**config.mk**
```make
export PLATFORM = ihp-sg13g2
export DESIGN_NAME = chunked_serial_adder
export DESIGN_NICKNAME = d
export VERILOG_FILES = /design/src/rtl/chunked_serial_adder_pkg.sv /design/src/rtl/chunked_serial_adder_chunk_adder.sv /design/src/rtl/chunked_serial_adder.sv
export SDC_FILE = /design/constraint.sdc
export NUM_CORES = 1
export LEC_CHECK = 0
export ABC_AREA = 1
export BUFFER_PORTS_ARGS = -buffer_cell sg13g2_buf_2
export CORE_AREA = 20 20 167 170
export DETAILED_ROUTE_END_ITERATION = 7
export DIE_AREA = 0 0 187 190
export PLACE_DENSITY = 0.81
export SYNTH_ARGS = -nofsm -noshare
export SYNTH_HDL_FRONTEND = slang
export SYNTH_HIERARCHICAL = 1
export SYNTH_SLANG_ARGS = --single-unit
```
**constraint.sdc**
```tcl
create_clock -name clk -period 2.2 [get_ports clk]
set_input_delay 0.22 -clock clk [delete_from_list [all_inputs] [get_ports clk]]
set_output_delay 0.22 -clock clk [all_outputs]
set_load 0.005 [all_outputs]
```
**src/rtl/chunked_serial_adder_pkg.sv**
```systemverilog
// Shared types for the chunked serial adder.
package chunked_serial_adder_pkg;

    // Controller states: waiting for a request, or stepping through chunks.
    typedef enum logic [0:0] {
        IDLE = 1'b0,
        RUN  = 1'b1
    } state_t;

endpackage

```
**src/rtl/chunked_serial_adder_chunk_adder.sv**
```systemverilog
// CHUNK-bit ripple-carry adder built from full-adder cells; purely combinational.
module chunk_adder #(
    parameter int CHUNK = 4
) (
    input  logic [CHUNK-1:0] a,
    input  logic [CHUNK-1:0] b,
    input  logic             cin,
    output logic [CHUNK-1:0] sum,
    output logic             cout
);

    logic [CHUNK:0] carry;

    assign carry[0] = cin;

    // One full-adder cell per bit; the carry ripples from bit 0 upwards.
    generate
        for (genvar gi = 0; gi < CHUNK; gi++) begin : g_fa
            assign sum[gi]       = a[gi] ^ b[gi] ^ carry[gi];
            assign carry[gi + 1] = (a[gi] & b[gi]) | (carry[gi] & (a[gi] ^ b[gi]));
        end
    endgenerate

    assign cout = carry[CHUNK];

endmodule

```
**src/rtl/chunked_serial_adder.sv**
```systemverilog
// Multi-cycle adder/subtractor: processes CHUNK bits per clock, LSB chunk first,
// with a registered carry between chunks and a start/busy/done handshake.
module chunked_serial_adder
    import chunked_serial_adder_pkg::*;
#(
    parameter int WIDTH = 32,
    parameter int CHUNK = 4
) (
    input  logic             clk,
    input  logic             rst_n,
    input  logic             start,
    input  logic             sub,
    input  logic [WIDTH-1:0] a,
    input  logic [WIDTH-1:0] b,
    input  logic             cin,
    output logic             busy,
    output logic             done,
    output logic [WIDTH-1:0] sum_out,
    output logic             c_out,
    output logic             ovf
);

    localparam int NCHUNK = WIDTH / CHUNK;
    localparam int IDX_W  = (NCHUNK > 1) ? $clog2(NCHUNK) : 1;
    localparam logic [IDX_W-1:0] LAST_IDX = IDX_W'(NCHUNK - 1);

    state_t state, state_next;

    // Operands and accumulator viewed as arrays of chunks so idx selects directly.
    logic [NCHUNK-1:0][CHUNK-1:0] a_reg, b_reg, acc_reg, acc_next;
    logic                         carry_reg;
    logic [IDX_W-1:0]             idx_reg;

    logic             load, step, last;
    logic [CHUNK-1:0] a_chunk, b_chunk, chunk_sum;
    logic             chunk_cout;

    // Next-state and control strobes; load on an accepted start, step every RUN
    // cycle, last on the final chunk.
    always_comb begin
        state_next = state;
        load       = 1'b0;
        step       = 1'b0;
        last       = 1'b0;
        case (state)
            IDLE: begin
                if (start) begin
                    load       = 1'b1;
                    state_next = RUN;
                end
            end
            RUN: begin
                step = 1'b1;
                if (idx_reg == LAST_IDX) begin
                    last       = 1'b1;
                    state_next = IDLE;
                end
            end
            default: state_next = IDLE;
        endcase
    end

    assign busy = (state == RUN);

    assign a_chunk = a_reg[idx_reg];
    assign b_chunk = b_reg[idx_reg];

    chunk_adder #(
        .CHUNK (CHUNK)
    ) u_chunk_adder (
        .a    (a_chunk),
        .b    (b_chunk),
        .cin  (carry_reg),
        .sum  (chunk_sum),
        .cout (chunk_cout)
    );

    // Accumulator image with the current chunk result merged in; on the final
    // chunk this is the complete result, so sum_out never sees partial sums.
    generate
        for (genvar gi = 0; gi < NCHUNK; gi++) begin : g_acc
            assign acc_next[gi] = (idx_reg == IDX_W'(gi)) ? chunk_sum : acc_reg[gi];
        end
    endgenerate

    // State register.
    always_ff @(posedge clk or negedge rst_n) begin
        if (!rst_n) begin
            state <= IDLE;
        end else begin
            state <= state_next;
        end
    end

    // Datapath: latch operands on start, step one chunk per RUN cycle, publish on last.
    always_ff @(posedge clk or negedge rst_n) begin
        if (!rst_n) begin
            a_reg     <= '0;
            b_reg     <= '0;
            acc_reg   <= '0;
            carry_reg <= 1'b0;
            idx_reg   <= '0;
            sum_out   <= '0;
            c_out     <= 1'b0;
            ovf       <= 1'b0;
            done      <= 1'b0;
        end else begin
            done <= last;
            if (load) begin
                // Subtraction is a + ~b + 1, so the carry-in is forced to 1.
                a_reg     <= a;
                b_reg     <= sub ? ~b : b;
                carry_reg <= sub ? 1'b1 : cin;
                idx_reg   <= '0;
            end
            if (step) begin
                acc_reg   <= acc_next;
                carry_reg <= chunk_cout;
                idx_reg   <= idx_reg + 1'b1;
            end
            if (last) begin
                sum_out <= acc_next;
                c_out   <= chunk_cout;
                ovf     <= (a_reg[NCHUNK-1][CHUNK-1] == b_reg[NCHUNK-1][CHUNK-1]) &&
                           (chunk_sum[CHUNK-1] != a_reg[NCHUNK-1][CHUNK-1]);
            end
        end
    end

endmodule

```
After elaboration in Yosys (flattened, before gate mapping)
Index checks and enable logic that the tools add are counted.
Word-level totals
  register bits: 136
  input bits: 69
  logic and storage cells: 92
Operators by class
  add/subtract/negate cells: 1
  $lt $le $gt $ge: 1
  eq/ne operators: 9
  mux-type cells: 25
  bitwise logic cells: 22
  reductions and logical operators: 3
Operators with widths (number)
  2-to-1 mux 4 bit: 10
  2-to-1 mux 32 bit: 1
  inverter 32 bit: 1
  binary-select mux 4 bit (select 3 bit): 2
  equality test 3 bit (second input constant): 4
  2-to-1 mux 1 bit: 9
  bitwise AND 1 bit: 8
  XOR 1 bit: 8
  equality test 3 x 2 -> 1 bit (second input constant): 2
  2-to-1 mux 3 bit: 2
  < comparator 3 x 4 -> 1 bit (second input constant): 1
  bitwise OR 1 bit: 4
  adder 3 x 1 -> 3 bit (second input constant): 1
  equality test 3 x 1 -> 1 bit (second input constant): 1
  logical NOT 3 bit: 1
  one-hot mux 1 bit (2 select lines): 1
  nonzero test 2 bit: 1
  equality test 1 bit: 1
  logical AND 1 bit: 1
  != test 1 bit: 1
  inverter 1 bit: 1

Depth between registers and ports, before layout
Gate-level depths: netlist of run 1.
  word-level depth: 12
  depth in mapped cells: 20

By module
The synthesis of run 1 kept the hierarchy.
Modules (own cells, without submodules)
  chunked_serial_adder: instances 1, cells each 706, area each 11762.7 sq um
  chunk_adder: instances 1, cells each 24, area each 239.5 sq um

Worst setup path after synthesis of run 1
OpenSTA, ideal clock, no wires.
  path type: register to register
  start: reg idx_reg[1]
  end: reg sum_out[19]
  arrival: 1578 ps
  data required time: 2080 ps
  slack: 502 ps
  cell stages (with the launch flop): 20
  buffers on the path: 3
  clock period less this slack: 1698 ps
  path through: dfrbpq_1 buf_4 nor2_1 buf_2 buf_4 nand2_1 o21ai_1 nor2_1 nor2_1 nor2_2 o21ai_1 nand2_1 nand2_2 nand2_2 nand3_1 nand2_1 inv_1 nand3_1 nand3_1 nand2_1
On the way
  longest elaborated chain between the ends: 11
  elaborated cells between the ends (all ways): 23
  classes of those cells: eq/ne (2); mux (7); bitwise (14)
RTL lines
  start, declared: line chunked_serial_adder.sv:32  | logic [IDX_W-1:0] idx_reg;
  start signal, assigned: line chunked_serial_adder.sv:119  | idx_reg <= idx_reg + 1'b1;
  binary-select mux 4 bit (select 3 bit) *: line chunked_serial_adder.sv:65  | assign a_chunk = a_reg[idx_reg];
  2-to-1 mux 4 bit (implied by the code) *: line chunked_serial_adder.sv:65
  named net a_chunk[0]: line chunked_serial_adder.sv:35  | logic [CHUNK-1:0] a_chunk, b_chunk, chunk_sum;
  XOR 1 bit: line chunked_serial_adder_chunk_adder.sv:20  | assign carry[gi + 1] = (a[gi] & b[gi]) | (carry[gi] & (a[gi] ^ b[gi]));
  bitwise AND 1 bit: line chunked_serial_adder_chunk_adder.sv:20
  bitwise OR 1 bit *: line chunked_serial_adder_chunk_adder.sv:20
  bitwise AND 1 bit *: line chunked_serial_adder_chunk_adder.sv:20
  bitwise OR 1 bit *: line chunked_serial_adder_chunk_adder.sv:20
  bitwise AND 1 bit *: line chunked_serial_adder_chunk_adder.sv:20
  bitwise OR 1 bit *: line chunked_serial_adder_chunk_adder.sv:20
  XOR 1 bit *: line chunked_serial_adder_chunk_adder.sv:19  | assign sum[gi] = a[gi] ^ b[gi] ^ carry[gi];
  named net chunk_sum[3]: line chunked_serial_adder.sv:35
  2-to-1 mux 4 bit *: line chunked_serial_adder.sv:82  | assign acc_next[gi] = (idx_reg == IDX_W'(gi)) ? chunk_sum : acc_reg[gi];
  end signal, assigned: line chunked_serial_adder.sv:122  | sum_out <= acc_next;
  end, declared: line chunked_serial_adder.sv:18  | output logic [WIDTH-1:0] sum_out,
The timed path passes the listed nets; every way through them passes the cells marked *. The select of a mux whose other input is x is not followed.
A chain may end at the register's enable or synchronous reset.

Worst setup path in the final report of run 1
  start: reg idx_reg[0]
  end: reg sum_out[6]
On the way
  elaborated cells between the ends (all ways): 19
  classes of those cells: eq/ne (2); mux (7); bitwise (10)
RTL lines (line)
  binary-select mux 4 bit (select 3 bit) *: chunked_serial_adder.sv:65
  2-to-1 mux 4 bit (implied by the code) *: chunked_serial_adder.sv:65
  named net a_chunk[1]: chunked_serial_adder.sv:35
  XOR 1 bit: chunked_serial_adder_chunk_adder.sv:20
  bitwise AND 1 bit: chunked_serial_adder_chunk_adder.sv:20
  bitwise OR 1 bit *: chunked_serial_adder_chunk_adder.sv:20
  XOR 1 bit *: chunked_serial_adder_chunk_adder.sv:19
  named net chunk_sum[2]: chunked_serial_adder.sv:35
  2-to-1 mux 4 bit *: chunked_serial_adder.sv:82
Marks and branches as above.

==> summary.txt, run 1 <==
Outcome
  • Outcome: finished with violations
  • Failing checks: max-fanout violations

Timing
  • Fmax: 493 MHz
  • Worst Clk Skew: 0.00731 ns
  • RSZ-0062 raised after global routing: false
  • Final setup viols: 0
  • Period utilization: 92.1%
  • Setup total negative slack: 0 ns
  • Max-slew headroom: 88.1%
  • Final hold violations: 0
  • Fin worst setup slack: 0.173 ns
  • WHS: 0.0406 ns
  • Max-fanout violation count: 1
  • Max Slew Vio Count: 0
  • Slew @ Worst Pin: 0.297 ns
  • Minimum clock period: 2.03 ns

Place
  • Dpl ws: 0.127 ns
  • RePlAce Congestion: 0.548
  • DPL Wire Length: 18.6 mm
  • Placed instance count: 875
  • Port buffer count: 104
  • Placed inst area: 13100 sq um

Drt
  • WL Metal3: 10.7 mm
  • DR vias/cell: 6.08
  • Wire per inst: 26.2 um
  • Post-route antenna net violation count: 0
  • Routed Metal4 length: 957 um
  • Iter 0 DRT Violations: 311
  • DRT Pass-1 Iters: 4
  • Metal2 WL: 12.7 mm
  • Total number of vias: 5651
  • Total wire length: 24.3 mm
  • Drt drc: 0

Setup path
  • Worst EP arrival: 2.27 ns
  • FF-to-FF setup slack: 0.17 ns
  • Crit path kind: reg2reg
  • WP data required: 2.45 ns
  • Critical Path Start: idx_reg[0]
  • R2R cell count: 14
  • Critical path endpoint: sum_out[6]
  • Crit start category: flop
  • R2r startpoint: idx_reg[0]
  • Worst flop-to-flop path endpoint: sum_out[6]
  • CP Capture Type: flop
  • Crit Path Max Fanout: 7

Power
  • P_leak: 515 nW
  • Design Power: 12.1 mW
  • Pwr Density: 827 nW/um^2
  • VDD IR-drop max: 7.91 mV

CTS
  • Htree depth: 5
  • CTS tree: done
  • Longest Clk Path Bufs: 3
  • CTS Hold Bufs: 0
  • CTS Sinks: 132
  • CTS root buffer: buf_8
  • Clock transition at the registers of the reported paths: 0.02 ns
  • CTS Buf Count: 49
  • Clock Latency Late Sink: 0.37 ns

Flow run
  • # Max-Cap Violations: 0

Cells and area
  • # fillers: 959
  • Layout net count: 996
  • Syn-to-layout area delta: 21.8%
  • Layout cell share with drive strength beyond 1: 19.3%
  • Post-route cell area: 14600 sq um
  • Post-Layout Cell Count: 929
  • Fin util: 69.5%
  • Ant diodes: 0

Yosys
  • Syn Nets: 799
  • Distinct cells, synth: 24
  • Synth warn: 4
  • Mapped cell area: 12000 sq um
  • Top post-synthesis cells by area: dfrbpq_1, nand2_1, nand3_1
  • Seq/Total Area, Yosys: 53.9%
  • Syn Inst Count: 730
  • Avg Cell Area, Syn: 16.4 sq um
  • Cell taking the most area after synthesis: dfrbpq_1
  • Post-synth top area share: 53.9%
  • Synth Register Bits: 132

Global route
  • Total GRT Usage: 9.36%
  • Grt ovf: 0
  • First-pass GRT wire length: 38.4 mm
  • Initial antenna violation count: 0
  • Vias in the first global route: 5881
  • Largest net degree at the start of global routing: 17

Die
  • Initial Util: 57.1%
  • Tapcells: 0
  • Core area: 21000 sq um
  • I/O pin cnt: 105
  • Die W: 187 um
  • Die Y-Extent: 190 um
  • Die ar.: 35500 sq um
  • # rows: 38

Worst hold path
  • Worst min-delay path class: in2reg
[cells in the final DEF, fill, tap and decap left out, drive strengths merged]
cell type / instances
a21oi: 44
nor3: 5
buf: 238
nand2b: 28
a22oi: 1
nand2: 182
inv: 30
dfrbpq: 132
xnor2: 33
nor2: 63
nand3: 111
nor2b: 13
a21o: 1
xor2: 5
o21ai: 14
mux2: 29
[layer usage]
metal | global-route usage, % | part of all wire, %
Metal4 | 0.360 | 3.9
Metal2 | 23.6 | 52
Metal5 | 0 | 0
Metal3 | 14.4 | 44
[cell usage after synthesis (all sizes together)]
library cell    n
xnor2          33
nor3            5
o21ai          14
nor2b          13
mux2           29
nand2         182
buf            43
nor2           63
inv            26
nand2b         28
dfrbpq        132
a21o            1
xor2            5
a22oi           1
a21oi          44
nand3         111
[worst min-delay path by stage]
stage                           start           to  slack (ns)  cells after the start
after floorplan             a_reg[18]    a_reg[18]        0.27                      2
after global placement     sum_out[9]   sum_out[9]        0.28                      2
after detailed placement  acc_reg[23]  acc_reg[23]        0.28                      2
after CTS                       a[18]    a_reg[18]       0.008                      3
after global routing            a[22]    a_reg[22]        0.01                      2
final                            a[9]     a_reg[9]        0.04                      3
[logic make-up after synthesis]
kind of cell	share of synthesized area, %
AOI/OAI and AO/OA	4.58
buffers and inverters	5.52
DFF	53.9
muxes	4.38
and+or+nand+nor	27.0
xor gates and xnor gates	4.60
[critical path: stages (launching register included)]
cell and delay (ns):
dfrbpq_1 0.24, buf_1 0.14, buf_1 0.17, nand3_1 0.13, nand3_1 0.06, nor2_1 0.04
nor2_1 0.13, xor2_1 0.18, nand2_1 0.09, nand2_2 0.05, xor2_1 0.16, inv_1 0.19
nand2_1 0.12, nand3_1 0.15, nand2_1 0.05
[timing repair]
| action | in CTS | in global routing |
|---|---|---|
| setup endpoints to repair | 0 | 23 |
| setup buffers | 0 | 1 |
| resized for setup | 0 | 5 |
[final cells by class]
class	count	area, sq um	share of cell area, %
Clock buffer	49	1500	10.3
Clock inverter	4	21.8	0.149
Inverter	26	167	1.14
Multi-Input combinational cell	529	4870	33.3
Sequential cell	132	6470	44.2
Timing Repair Buffer	189	1590	10.9
[report_power, final]
part | total, mW | internal, mW | switching, mW
Combinational | 3.74 | 1.46 | 2.28
Sequential | 5.33 | 4.88 | 0.456
Clock | 3.03 | 2.16 | 0.870
(Power assumes the default switching activity.)
==> inputs of run 2 (changes only) <==
--- a/config.mk
+++ b/config.mk
@@ -6,11 +6,12 @@
 export NUM_CORES = 1
 export LEC_CHECK = 0
 export ABC_AREA = 1
-export BUFFER_PORTS_ARGS = -buffer_cell sg13g2_buf_2
+export BUFFER_PORTS_ARGS = -buffer_cell sg13g2_buf_1
 export CORE_AREA = 20 20 167 170
 export DETAILED_ROUTE_END_ITERATION = 7
 export DIE_AREA = 0 0 187 190
 export PLACE_DENSITY = 0.81
+export SLEW_MARGIN = 10
 export SYNTH_ARGS = -nofsm -noshare
 export SYNTH_HDL_FRONTEND = slang
 export SYNTH_HIERARCHICAL = 1
==> summary.txt, run 2 (synthesis results as in run 1) <==
Outcome
  • Outcome: finished with violations
  • Failing checks: max-fanout violations

Cells and area
  • Commonest non-fill, non-tap cells in the layout: buf_1, nand2_1, dfrbpq_1
  • Layout net count: 996
  • Syn-to-layout area delta: 20.1%
  • Ant diodes: 0
  • Post-route cell area: 14400 sq um
  • Layout cell share with drive strength beyond 1: 7.64%
  • Fin util: 68.6%
  • Most common cell after layout, fill and taps aside: buf_1
  • Post-Layout Cell Count: 929

Drt
  • Top Metal Used: Metal5
  • Post-route antenna net violation count: 0
  • Total wire length: 24.9 mm
  • Drt drc: 0
  • Wire per inst: 26.8 um
  • Total number of vias: 5731
  • DRT Pass-1 Iters: 4
  • DR vias/cell: 6.17
  • Iter 0 DRT Violations: 332
  • WL Metal3: 10.8 mm
  • Metal2 WL: 12.9 mm
  • Routed Metal4 length: 1.25 mm

Setup path
  • CP max stage cell: dfrbpq_1
  • Crit path kind: reg2reg
  • Crit start category: flop
  • WP data required: 2.44 ns
  • R2R cell count: 14
  • FF-to-FF setup slack: 0.19 ns
  • Largest stage delay, worst path: 0.24 ns
  • Worst EP arrival: 2.26 ns
  • Crit path top cell by count: nand2_1
  • Family with the most delay on the worst path: simple AND/OR/NAND/NOR gates
  • CP Capture Type: flop
  • Worst path depth: 14
  • Crit Path Max Fanout: 8
  • Critical path cell sequence: buf_1, inv_2, nor2_1, buf_1, nand2_1, nand3_1, nor2b_1, nor2_1, xor2_1, xor2_1, inv_1, nand2_1, nand3_1, nand2_1
  • Buffers & Inverters on Critical Path: 4

CTS
  • CTS Sinks: 132
  • Clock Latency Late Sink: 0.37 ns
  • CTS Buf Count: 49
  • Htree depth: 5
  • CTS root buffer: buf_8
  • Longest Clk Path Bufs: 3
  • Clock transition at the registers of the reported paths: 0.02 ns
  • CTS tree: done
  • CTS Hold Bufs: 0

Timing
  • Period utilization: 91.6%
  • RSZ-0062 raised after global routing: false
  • WHS: 0.0325 ns
  • Minimum clock period: 2.01 ns
  • Max Slew Vio Count: 0
  • Max-slew headroom: 86.7%
  • Fmax: 496 MHz
  • Final setup viols: 0
  • Slew @ Worst Pin: 0.334 ns
  • Worst Clk Skew: 0.00936 ns
  • Setup total negative slack: 0 ns
  • Fin worst setup slack: 0.186 ns
  • Max-fanout violation count: 1
  • Final hold violations: 0

Power
  • Pwr Density: 838 nW/um^2
  • P_leak: 524 nW
  • VDD IR-drop max: 15.1 mV
  • Design Power: 12.1 mW

Global route
  • Vias in the first global route: 5837
  • Grt ovf: 0
  • Largest net degree at the start of global routing: 17
  • Initial antenna violation count: 0
  • Total GRT Usage: 9.44%
  • First-pass GRT wire length: 38.7 mm

Place
  • Port buffer count: 104
  • RePlAce Congestion: 0.548
  • Placed inst area: 12900 sq um
  • Placed instance count: 875
  • Dpl ws: 0.178 ns
  • DPL Wire Length: 19.2 mm

Die
  • Die W: 187 um
  • Core area: 21000 sq um
  • Initial Util: 57.1%
  • Tapcells: 0
  • Die Y-Extent: 190 um
  • Die ar.: 35500 sq um
  • I/O pin cnt: 105
  • # rows: 38

Worst hold path
  • WHS Path Cells: 3
  • Worst min-delay path class: in2reg

Flow run
  • # Max-Cap Violations: 0
[run 2: cell types whose count changed in the layout (fill, tap and decap cells not counted)]
| cell | previous run | this run |
|---|---|---|
| buf_2 | 112 | 3 |
| buf_1 | 76 | 185 |
| buf_4 | 0 | 1 |
| inv_2 | 2 | 3 |
| buf_8 | 34 | 33 |
| inv_1 | 24 | 23 |
[run 2: tightest hold or removal path: cells and delay by family]
kind            cells  cell delay, ns
simple gates        1            0.06
compound gates      1            0.03
buf+inv             1            0.05
[run 2: layer usage]
layer	vias to the layer above	track usage, %
Metal1	2886	-
Metal2	2643	24.2
Metal3	200	14.3
Metal4	2	0.261
Metal5	-	0
[run 2: final timing paths]
| kind | from | endpoint |
|---|---|---|
| hold reg to reg | acc_reg[21] | acc_reg[21] |
| min in group asynchronous | rst_n | b_reg[29] |
| setup / recovery | idx_reg[1] | acc_reg[10] |
| hold / removal | a[9] | a_reg[9] |
| max in group asynchronous | rst_n | a_reg[0] |
| setup reg to reg | idx_reg[1] | acc_reg[10] |
[run 2: report_power, final]
group	switching, mW	internal, mW
clock network	0.866	2.16
logic	2.34	1.38
registers	0.464	4.88
total	3.67	8.41
[run 2: area by class of cell]
| class | instances | area [sq um] |
|---|---|---|
| Multi-Input combinational cell | 529 | 4870 |
| Clock buffer | 49 | 1500 |
| Clock inverter | 4 | 21.8 |
| Timing Repair Buffer | 189 | 1380 |
| Sequential cell | 132 | 6470 |
| Inverter | 26 | 169 |
| Fill cell | 956 | 6610 |
[run 2: repair_timing]
| item | CTS | global route |
|---|---|---|
| setup endpoints to repair | 0 | 9 |
| setup buffers | 0 | 1 |
| endpoints found under the hold margin | 0 | 0 |
| resized for setup | 0 | 3 |
==> inputs of run 3 (changes only) <==
==> constraint.sdc (replaced) <==
create_clock -name clk -period 1.9 [get_ports clk]
set_input_delay 0.19 -clock clk [delete_from_list [all_inputs] [get_ports clk]]
set_output_delay 0.19 -clock clk [all_outputs]
set_load 0.005 [all_outputs]
==> summary.txt, run 3 (synthesis results as in run 1) <==
Outcome
  • Outcome: finished with violations
  • Failing checks: max-fanout violations

Cells and area
  • Layout net count: 1043
  • Syn-to-layout area delta: 26.0%
  • Register area: 6470 sq um
  • Layout cell share with drive strength beyond 1: 9.53%
  • Most common cell after layout, fill and taps aside: buf_1
  • Multi-input logic area: 4900 sq um
  • # fillers: 917
  • Ant diodes: 0
  • Commonest non-fill, non-tap cells in the layout: buf_1, nand2_1, dfrbpq_1
  • Post-route cell area: 15100 sq um

Global route
  • Largest net degree at the start of global routing: 17
  • Total GRT Usage: 9.80%
  • First-pass GRT wire length: 40.3 mm
  • Grt ovf: 0
  • Gr busiest metal: Metal2
  • Grt Metal2 use: 25.1%
  • Vias in the first global route: 6067
  • Metal3 Usage GRT: 14.7%
  • Metal4 Use GR: 0.534%
  • Initial antenna violation count: 0

Timing
  • Max-slew headroom: 88.4%
  • Slew @ Worst Pin: 0.290 ns
  • Minimum clock period: 1.81 ns
  • Fmax: 554 MHz
  • Setup total negative slack: 0 ns
  • Final hold violations: 0
  • Worst Clk Skew: 0.00785 ns
  • Period utilization: 95.1%
  • Max Slew Vio Count: 0
  • Max-fanout violation count: 1
  • Final setup viols: 0

Worst hold path
  • Hold Crit Start: a[0]
  • Worst min-delay path class: in2reg
  • WHS Path Cells: 2

Drt
  • Drt drc: 0
  • DRT Pass-1 Iters: 4
  • Routed Metal4 length: 1.44 mm
  • Metal2 WL: 13.6 mm
  • Wire per inst: 26.7 um
  • Iter 0 DRT Violations: 370
  • Total wire length: 26.1 mm
  • Total number of vias: 5923
  • DR vias/cell: 6.07
  • WL Metal3: 11.1 mm
  • Post-route antenna net violation count: 0

CTS
  • Htree depth: 5
  • CTS root buffer: buf_8
  • Longest Clk Path Bufs: 3
  • Clock Latency Late Sink: 0.37 ns
  • CTS Buf Count: 49
  • CTS tree: done
  • CTS Sinks: 132
  • Clock transition at the registers of the reported paths: 0.02 ns

Die
  • Tapcells: 0
  • Core area: 21000 sq um
  • Die W: 187 um
  • Initial Util: 57.1%
  • Die Y-Extent: 190 um
  • I/O pin cnt: 105
  • # rows: 38
  • Die ar.: 35500 sq um

Power
  • VDD IR-drop max: 28.7 mV
  • P_leak: 492 nW
  • Pwr Density: 957 nW/um^2

Setup path
  • Crit path kind: reg2reg
  • R2r startpoint: idx_reg[1]
  • R2R cell count: 15
  • Critical Path Start: idx_reg[1]
  • Crit start category: flop
  • CP Capture Type: flop
  • Crit Path Max Fanout: 7
  • Worst EP arrival: 2.05 ns
  • WP data required: 2.14 ns

Place
  • RePlAce Congestion: 0.547
  • Port buffer count: 104
  • DPL Wire Length: 19.0 mm
  • Placed inst area: 13000 sq um

Flow run
  • # Max-Cap Violations: 0
## run 3: changes by cell type in the layout (fill, tap and decap cells not counted), sizes merged
cell,change
dlygate4sd3,+27
buf,+20
## run 3: worst max-delay path, stage by stage (launching register included)
cell	delay, ns
dfrbpq_2	0.22
nor2_1	0.12
buf_4	0.15
nand2_1	0.06
o21ai_1	0.08
nor2_1	0.11
nor2_2	0.09
nor2_2	0.05
o21ai_1	0.12
buf_1	0.10
xor2_1	0.19
inv_2	0.06
buf_4	0.09
nand3_1	0.07
nand3_1	0.13
nand2_1	0.05
## run 3: final timing paths
kind	to	slack [ns]
setup / recovery	acc_reg[17]	0.09
hold reg to reg	sum_out[22]	0.29
setup reg to reg	acc_reg[17]	0.09
max in group asynchronous	sum_out[13]	1.12
hold / removal	a_reg[0]	0.03
min in group asynchronous	a_reg[22]	0.20
## run 3: layout make-up
type,count,area share (%)
Multi-Input combinational cell,529,32.4
Timing Repair Buffer,236,13.5
Clock buffer,49,9.95
Sequential cell,132,42.8
Inverter,26,1.15
Clock inverter,4,0.144
## run 3: timing repair
action                     CTS  global route
hold buffers                27             0
resized for setup            5            21
setup endpoints to repair   35            49
pin swaps                    1             2
setup buffers                2             4
hold endpoints to repair    27             0
## run 3: per-layer routing
layer   part of all wire [%]  vias to the layer above
Metal1                     -                     2980
Metal2                    52                     2712
Metal3                    42                      231
Metal4                   5.5                        0
Metal5                     0                        -
## run 3: metrics by stage
stage	hold slack, ns	setup slack (ns)	cells	utilization (%)	power [mW]
CTS	0.00532	0.00191	972	71.4	14.2
finish	0.0272	0.0938	976	71.9	14.5
global placement	0.278	0.0384	890	61.8	10.2
detailed placement	0.283	-0.0411	890	61.8	10.5
floorplan	0.269	0.202	730	-	9.05
global route	0.00975	-0.0337	976	71.9	15.2
## run 3: power by group
| group | internal [mW] | switching (mW) | total (mW) |
|---|---|---|---|
| Sequential | 5.65 | 0.528 | 6.18 |
| Combinational | 1.92 | 2.86 | 4.78 |
| Clock | 2.50 | 1.01 | 3.50 |
| Total | 10.1 | 4.39 | 14.5 |
